[config.mk]
export PLATFORM = ihp-sg13g2
export DESIGN_NAME = gate_exerciser
export DESIGN_NICKNAME = d
export VERILOG_FILES = /design/src/rtl/gate_exerciser_pkg.sv /design/src/rtl/rise_detect.sv /design/src/rtl/gate_exerciser.sv
export SDC_FILE = /design/constraint.sdc
export NUM_CORES = 1
export LEC_CHECK = 0
export BUFFER_PORTS_ARGS = -buffer_cell sg13g2_buf_2
export CAP_MARGIN = 10
export CORE_MARGIN = 25
export CORE_UTILIZATION = 42
export CTS_BUF_LIST = sg13g2_buf_2 sg13g2_buf_4 sg13g2_buf_8
export CTS_CLUSTER_DIAMETER = 50
export CTS_CLUSTER_SIZE = 8
export DETAILED_ROUTE_END_ITERATION = 12
export PLACE_DENSITY_LB_ADDON = 0.2
export SLEW_MARGIN = 20
export SYNTH_ARGS = -nofsm -noshare
export SYNTH_HDL_FRONTEND = slang
export SYNTH_SLANG_ARGS = --single-unit
[constraint.sdc]
create_clock -name clk -period 0.9 [get_ports clk]
set_input_delay 0.135 -clock clk [delete_from_list [all_inputs] [get_ports clk]]
set_output_delay 0.135 -clock clk [all_outputs]
set_load 0.05 [all_outputs]
[src/rtl/gate_exerciser_pkg.sv]
// rtl/gate_exerciser_pkg.sv - shared state type and sizing constants for gate_exerciser
package gate_exerciser_pkg;

  typedef enum logic [2:0] {
    IDLE   = 3'd0,
    DRIVE  = 3'd1,
    SETTLE = 3'd2,
    CHECK  = 3'd3,
    DONE   = 3'd4
  } state_t;

  localparam int NUM_VECTORS = 4;
  localparam int CNT_W       = 8;

endpackage

[src/rtl/rise_detect.sv]
// rtl/rise_detect.sv - registered rising-edge detector; register resets high so a level
// already asserted at reset release is not mistaken for an edge.
module rise_detect (
  input  logic clk,
  input  logic rst_n,
  input  logic d,
  output logic rise
);

  logic q;

  always_ff @(posedge clk) begin
    if (!rst_n) q <= 1'b1;
    else        q <= d;
  end

  assign rise = d & ~q;

endmodule

[src/rtl/gate_exerciser.sv]
// rtl/gate_exerciser.sv - walks all four {b,a} vectors through a 2-input gate and
// reports pass or the first mismatching vector.
module gate_exerciser
  import gate_exerciser_pkg::*;
#(
  parameter int unsigned SETTLE_CYCLES = 4,
  parameter logic [3:0]  TRUTH         = 4'b0001
) (
  input  logic       clk,
  input  logic       rst_n,
  input  logic       start,
  input  logic       dut_y,
  output logic       dut_a,
  output logic       dut_b,
  output logic       busy,
  output logic       done,
  output logic       pass,
  output logic [1:0] fail_idx
);

  localparam logic [CNT_W-1:0] SETTLE_LOAD = CNT_W'(SETTLE_CYCLES - 1);
  localparam logic [1:0]       LAST_IDX    = 2'(NUM_VECTORS - 1);

  state_t           state;
  logic [1:0]       idx;
  logic [CNT_W-1:0] cnt;
  logic             err;
  logic             start_edge;
  logic             mismatch;

  rise_detect u_rise (
    .clk  (clk),
    .rst_n(rst_n),
    .d    (start),
    .rise (start_edge)
  );

  assign mismatch = (dut_y != TRUTH[idx]);

  // Stimulus is updated on the edge entering DRIVE so the pins already show the
  // current vector during the DRIVE cycle itself.
  always_ff @(posedge clk) begin
    if (!rst_n) begin
      state    <= IDLE;
      idx      <= 2'd0;
      cnt      <= '0;
      err      <= 1'b0;
      dut_a    <= 1'b0;
      dut_b    <= 1'b0;
      busy     <= 1'b0;
      done     <= 1'b0;
      pass     <= 1'b0;
      fail_idx <= 2'd0;
    end else begin
      case (state)
        IDLE, DONE: begin
          if (start_edge) begin
            state          <= DRIVE;
            idx            <= 2'd0;
            err            <= 1'b0;
            fail_idx       <= 2'd0;
            done           <= 1'b0;
            pass           <= 1'b0;
            busy           <= 1'b1;
            {dut_b, dut_a} <= 2'b00;
          end
        end
        DRIVE: begin
          {dut_b, dut_a} <= idx;
          cnt            <= SETTLE_LOAD;
          state          <= SETTLE;
        end
        SETTLE: begin
          if (cnt == '0) state <= CHECK;
          else           cnt   <= cnt - 1'b1;
        end
        CHECK: begin
          if (mismatch && !err) begin
            err      <= 1'b1;
            fail_idx <= idx;
          end
          if (idx == LAST_IDX) begin
            state          <= DONE;
            busy           <= 1'b0;
            done           <= 1'b1;
            pass           <= !(err || mismatch);
            {dut_b, dut_a} <= 2'b00;
          end else begin
            idx            <= idx + 2'd1;
            {dut_b, dut_a} <= idx + 2'd1;
            state          <= DRIVE;
          end
        end
        default: state <= IDLE;
      endcase
    end
  end

endmodule
==> run metrics, run 1 <==
run status complete, no violations; total CTS buffers 5; nets just over 200; wire per inst 18.1 um; H-Tree Depth 2; IO Port Bufs 10; crit path DAT between 0.9 and 1 ns; Seq/Total Area, Yosys roughly 50%; gpl congestion roughly 0.45; post-route cell area 2790 sq um; Final Critical Period roughly 0.9 ns; Netlist cell types 33; Die W around 120 um; largest net degree at the start of global routing 9; Starting Density about 45%; slowest cell delay on critical path approximately 0.2 ns; Largest delay share family, worst path simple AND/OR/NAND/NOR gates; CTS clock-pin slew for the worst setup and hold paths approximately 0.04 ns; Die Ht about 120 um; Crit. End Element register; worst-margin pin slew 0.175 ns; Max Slew Vio Count 0; detail-routed via count per cell about 5.4; post-route ant nets 0; Post-DP Area 2600 sq um; Hold Vio Cnt, Final 0; vias in the first global route roughly 1.1k; Layout Cells excl Fill 202; Leakage Power between 100 and 150 nW; placed insts between 150 and 200; syn avg cell area ~17 sq um; root buf cell buf_4; Critical Setup Path Class register to register; Metal3 Wirelength roughly 1.7 mm; Area Growth Syn to Fin 28.0%; top-level I/O count 11; CTS tree done; max-fanout violation count 0; Final Cycle Share 99.9%; critical path required time between 0.9 and 1 ns; DRC violation total after the first TritonRoute iteration 27; fraction of layout cells with a size suffix above 1 between 20% and 30%; Antenna Cells 0; Metal4 wire length 35 um; vias between 1k and 1.5k; overall routed net length 3.65 mm; post-layout util a little under three fifths; RSZ-0062 raised after global routing true; power per cell area around 900 nW/um^2; Max-slew headroom 93.0%; Place WS -0.0624 ns; total global-route track usage 3.72%; WHS roughly 0.12 ns; fmax 1110 MHz; #FFs+latches synth 22; Setup Viol. Count Final 0; Critical Path Source Type register; CORE AREA about 5000 sq um; placement row count 18; grt total ovfl 0; WL Metal2 between 1.5 and 2 mm; drt drc 0; Hold Crit Class primary input to register; CP Buf/Inv Count 1; CP Cell Sequence nor4_2 -> nand4_1 -> buf_4 -> or3_1 -> and4_1; Layout Skew roughly 0.0030 ns; clock sink total 22; Post-Syn Instances 131; # Taps 0; Post-DP HPWL slightly below 3 mm; Worst-Skew Late Latency around 0.19 ns; maximum clock path buffer count 2; initial antenna violation count 0; CP Max Fanout 5; die area 14900 sq um; final setup slack of the worst path just over 0.0006 ns; # hold bufs at CTS 0; Critical-path top delay cell dfrbpq_2; worst vdd ir a little over 7000 uV; Synth warnings 1; max_cap viols 0; Initial DRT Pass Iterations 4; first-pass GRT wire length ~6.1 mm; Mapped Area roughly 2200 sq um
==> cells in the mapped netlist, drive strengths merged <==
cell	count	area (sq um)
inv	6	32.7
and3	3	38.1
nand2	8	61.7
nand4	6	65.3
and4	1	14.5
nand3b	2	25.4
o21ai	6	54.4
xor2	1	14.5
a21oi	8	72.6
xnor2	3	43.5
nor2	17	131
a22oi	3	32.5
nor4	3	43.5
dfrbpq	22	1080
nand2b	8	78.0
a221oi	2	29.0
or3	2	25.4
nand3	7	63.5
tiehi	1	7.26
buf	4	68.9
and2	3	27.2
nor2b	6	54.4
or4	1	14.5
or2	2	20.0
mux2	3	54.4
nor3	3	27.2
==> power by group <==
part | switching (mW) | total, mW | internal (mW)
registers | 0.0570 | 1.49 | 1.44
clock network | 0.215 | 0.447 | 0.232
logic | 0.318 | 0.608 | 0.290
==> registers in the layout, summed over array words and instances, names as in the netlist <==
register / cells
u_rise.q: 1
fail_idx: 2
busy: 1
dut_b: 1
err: 1
idx: 2
state: 3
done: 1
pass: 1
cnt: 8
dut_a: 1
==> cells by family (layout without fill, tap and decap cells) <==
group                  count (synthesis)  count (layout)  share of synthesized area [%]
other                                  1              22                          0.333
AND/OR/NAND/NOR                       72              72                           31.7
buffers and inverters                 10              60                           4.67
flip-flops                            22              22                           49.5
AO/OA/AOI/OAI                         19              19                           8.66
XOR/XNOR                               4               4                           2.67
multiplexers                           3               3                           2.50
==> layout make-up <==
class	count	area, sq um
fill	290	2080
sequential	22	1090
multi-input combinational	98	1030
timing repair buffer	46	381
tie	22	160
clock buffer	6	81.6
inverter	6	32.7
clock inverter	2	10.9
==> placed cells by master, fill, tap and decap left out, types with 2 or more instances in the layout <==
cell       n
buf_2     15
a21oi_1    8
a22oi_1    3
mux2_1     3
and3_1     3
dfrbpq_2   7
xnor2_1    3
nand3b_1   2
o21ai_1    6
nor2_1    11
nand3_1    7
buf_4      8
and2_1     3
nor2b_1    5
tiehi     22
inv_1      8
dfrbpq_1  15
nand2b_1   7
nor2_2     6
buf_1     29
a221oi_1   2
nand4_1    6
nor3_1     3
or3_1      2
nor4_2     3
nand2_1    7
==> routing by layer <==
metal	GRT usage, %	up-vias	share of wire, %
Metal5	0	-	0
Metal4	0	0	0.96
Metal1	-	596	-
Metal3	6.40	10	47
Metal2	8.76	478	52
==> metrics by stage <==
stage / total power, mW / setup TNS, ns
global route: 2.68 / -0.280
floorplan: 1.88 / -0.0188
finish: 2.55 / 0
global placement: 2.02 / -0.0729
CTS: 2.51 / -0.0261
detailed placement: 2.03 / -0.144
==> path summary, 6_finish.rpt <==
| check | startpoint | cells after the start | slack (ns) | endpoint |
|---|---|---|---|---|
| hold / removal | start | 2 | 0.12 | u_rise.q |
| setup reg to reg | cnt[2] | 5 | 0.0006 | cnt[7] |
| hold reg to reg | fail_idx[0] | 2 | 0.31 | fail_idx[0] |
| setup / recovery | cnt[2] | 5 | 0.0006 | cnt[7] |
==> repair_timing <==
action                     in CTS  in global routing
setup buffers                   3                  4
hold endpoints to repair        0                  0
setup endpoints to repair      13                 17
gates resized for setup         6                  9
pin swaps                       3                  6
Note: power is estimated with default switching activity, not from simulation.
==> inputs of run 2 (changes only) <==
--- a/config.mk
+++ b/config.mk
@@ -14,7 +14,7 @@
 export CTS_CLUSTER_SIZE = 8
 export DETAILED_ROUTE_END_ITERATION = 12
 export PLACE_DENSITY_LB_ADDON = 0.2
-export SLEW_MARGIN = 20
+export SETUP_SLACK_MARGIN = 0.3
 export SYNTH_ARGS = -nofsm -noshare
 export SYNTH_HDL_FRONTEND = slang
 export SYNTH_SLANG_ARGS = --single-unit
==> run 2 against run 1 <==
Effect of this change: the flow now finishes with violations (negative setup slack); fmax fell by 1.5%; global-route usage rose by 0.66 points; first-iteration DRC count rose by 140%; count of clock-buffer cells in the layout fell by 1; die area did not move; cell count rose by 8.4%; combinational power rose by 23%; sequential share of layout area fell by 4.2 points; clock skew rose by 0.0036 ns.
==> run metrics, run 2 (same netlist as run 1, synthesis figures left out) <==
run status finished, violations left; violated checks negative setup slack; Area Growth Syn to Fin 45.2%; CTS tree done; Worst-Skew Late Latency 0.19 ns; Layout Skew about 0.0066 ns; CP Cell Sequence buf_1 -> nand4_1 -> buf_4 -> or4_1 -> o21ai_1; worst vdd ir a little over 10000 uV; Antenna Cells 0; Post-DP HPWL about 3.0 mm; RSZ-0062 raised after global routing true; first-pass GRT wire length between 7 and 8 mm; crit path launch state[1]; Critical Setup Path Class register to register; Hold Vio Cnt, Final 0; IO Port Bufs 10; Switching Fraction 24.3%; slowest cell delay on critical path around 0.22 ns; Critical-path top delay cell dfrbpq_2; nets 223; placement row count 18; Int Pwr about 2 mW; gpl congestion between 0.4 and 0.5; Reg2Reg Launch Point state[1]; GR Util Metal3 under 10%; CP Max Fanout 5; Max Slew Vio Count 0; clock power share between 15 and 20%; GRT Metal2 Usage a little under an eighth; Top Registers cnt (8), state (3); worst-margin pin slew 0.196 ns; Setup crit end cnt[6]; Worst Reg-to-Reg Cells 5; final setup slack of the worst path -0.0129 ns; post-route ant nets 0; end of the worst register-to-register path cnt[6]; top-level I/O count 11; clock sink total 22; vias 1165; fraction of layout cells with a size suffix above 1 32.4%; Final Cycle Share 101%; Gate power share ~28%; detail-routed via count per cell 5.32; overall routed net length between 4 and 5 mm; maximum clock path buffer count 2; total global-route track usage around 4.4%; initial antenna violation count 0; CORE AREA roughly 4900 sq um; max_cap viols 0; Leakage Power around 130 nW; post-route cell area 3160 sq um; # Taps 0; Starting Density between 40% and 50%; sw power 0.650 mW; Max-slew headroom 92.2%; Setup Viol. Count Final 3; Die W around 120 um; total CTS buffers 5; grt total ovfl 0; die area around 15000 sq um; Crit. End Element register; crit path DAT 0.98 ns; max-fanout violation count 0; root buf cell buf_4; wire per inst between 15 and 20 um; fmax 1100 MHz; grt peak-use layer Metal2; H-Tree Depth 2; Critical Path Source Type register; vias in the first global route about 1.2k; CTS clock-pin slew for the worst setup and hold paths 0.05 ns; placed insts between 150 and 200; Layout Cells excl Fill 219; DRC violation total after the first TritonRoute iteration 65; part of the power in registers a little under three fifths; largest net degree at the start of global routing 9; drt drc 0; cell count of the worst hold path 2; power per cell area between 800 and 900 nW/um^2; Post-DP Area approximately 2600 sq um; Initial DRT Pass Iterations 6; Die Ht roughly 120 um; Final Critical Period 0.913 ns; largest reg by FF count cnt; Metal4 track demand over resource less than 1%; most common cell after layout, fill and taps aside buf_1; most frequent cells in the layout buf_1 (39), tiehi (22), dfrbpq_2 (15); R2R Setup Slk -0.01 ns; Hold Crit Class primary input to register; critical path required time 0.96 ns; Largest register FFs 8
run 2: cell types whose count changed in the layout (fill, tap and decap cells not counted), moves of 6 or more:
cell	before	now
a21oi_1	8	2
buf_8	0	11
dfrbpq_1	15	7
buf_1	29	39
a21oi_2	0	6
dfrbpq_2	7	15
run 2: power by group through the flow:
stage	combinational (mW)	sequential (mW)	clock, mW
floorplan	0.387	1.50	0
global placement	0.545	1.50	0
detailed placement	0.561	1.50	0
CTS	0.698	1.49	0.443
global route	0.830	1.50	0.476
finish	0.749	1.50	0.429
run 2: final cells by class:
class | count | area (sq um)
clock buffers | 5 | 72.6
clock inverters | 2 | 10.9
fillers | 253 | 1710
inverters | 6 | 32.7
multi-input cells | 98 | 1100
flip-flops and latches | 22 | 1100
tie cells | 22 | 160
repair buffers | 64 | 680
run 2: per-layer routing:
| layer | wire length (um) | up-vias |
|---|---|---|
| Metal2 | 2450 | 510 |
| Metal4 | 104 | 0 |
| Metal5 | 0 | - |
| Metal1 | - | 627 |
| Metal3 | 1760 | 28 |
run 2: worst min path at each step:
stage	startpoint	to
5_1_grt	start	u_rise.q
2_1_floorplan	start	u_rise.q
4_1_cts	start	u_rise.q
3_5_place_dp	fail_idx[0]	fail_idx[0]
6_report	start	u_rise.q
3_3_place_gp	fail_idx[0]	fail_idx[0]
run 2: stage by stage:
| step | power [mW] | utilization, % | hold slack, ns | worst slack [ns] | setup TNS (ns) |
|---|---|---|---|---|---|
| final | 2.68 | 65.0 | 0.118 | -0.0129 | -0.0220 |
| after floorplan | 1.89 | - | 0.232 | -0.0185 | -0.0319 |
| after detailed placement | 2.06 | 54.3 | 0.295 | -0.0511 | -0.156 |
| after global routing | 2.81 | 65.0 | 0.108 | -0.0601 | -0.256 |
| after global placement | 2.04 | 54.3 | 0.289 | -0.0245 | -0.0286 |
| after CTS | 2.64 | 63.8 | 0.113 | -0.00194 | -0.00194 |
run 2: critical path, delay by kind of cell, from the launching register on:
kind,cells,cell delay [ns]
compound gates,1,0.04
flops,1,0.22
buf+inv,2,0.24
simple gates,2,0.29
run 2: repair_timing:
action	CTS	global route
resized for setup	53	9
hold buffers	0	0
pin swaps	15	5
setup endpoints to repair	28	28
setup buffers	13	3
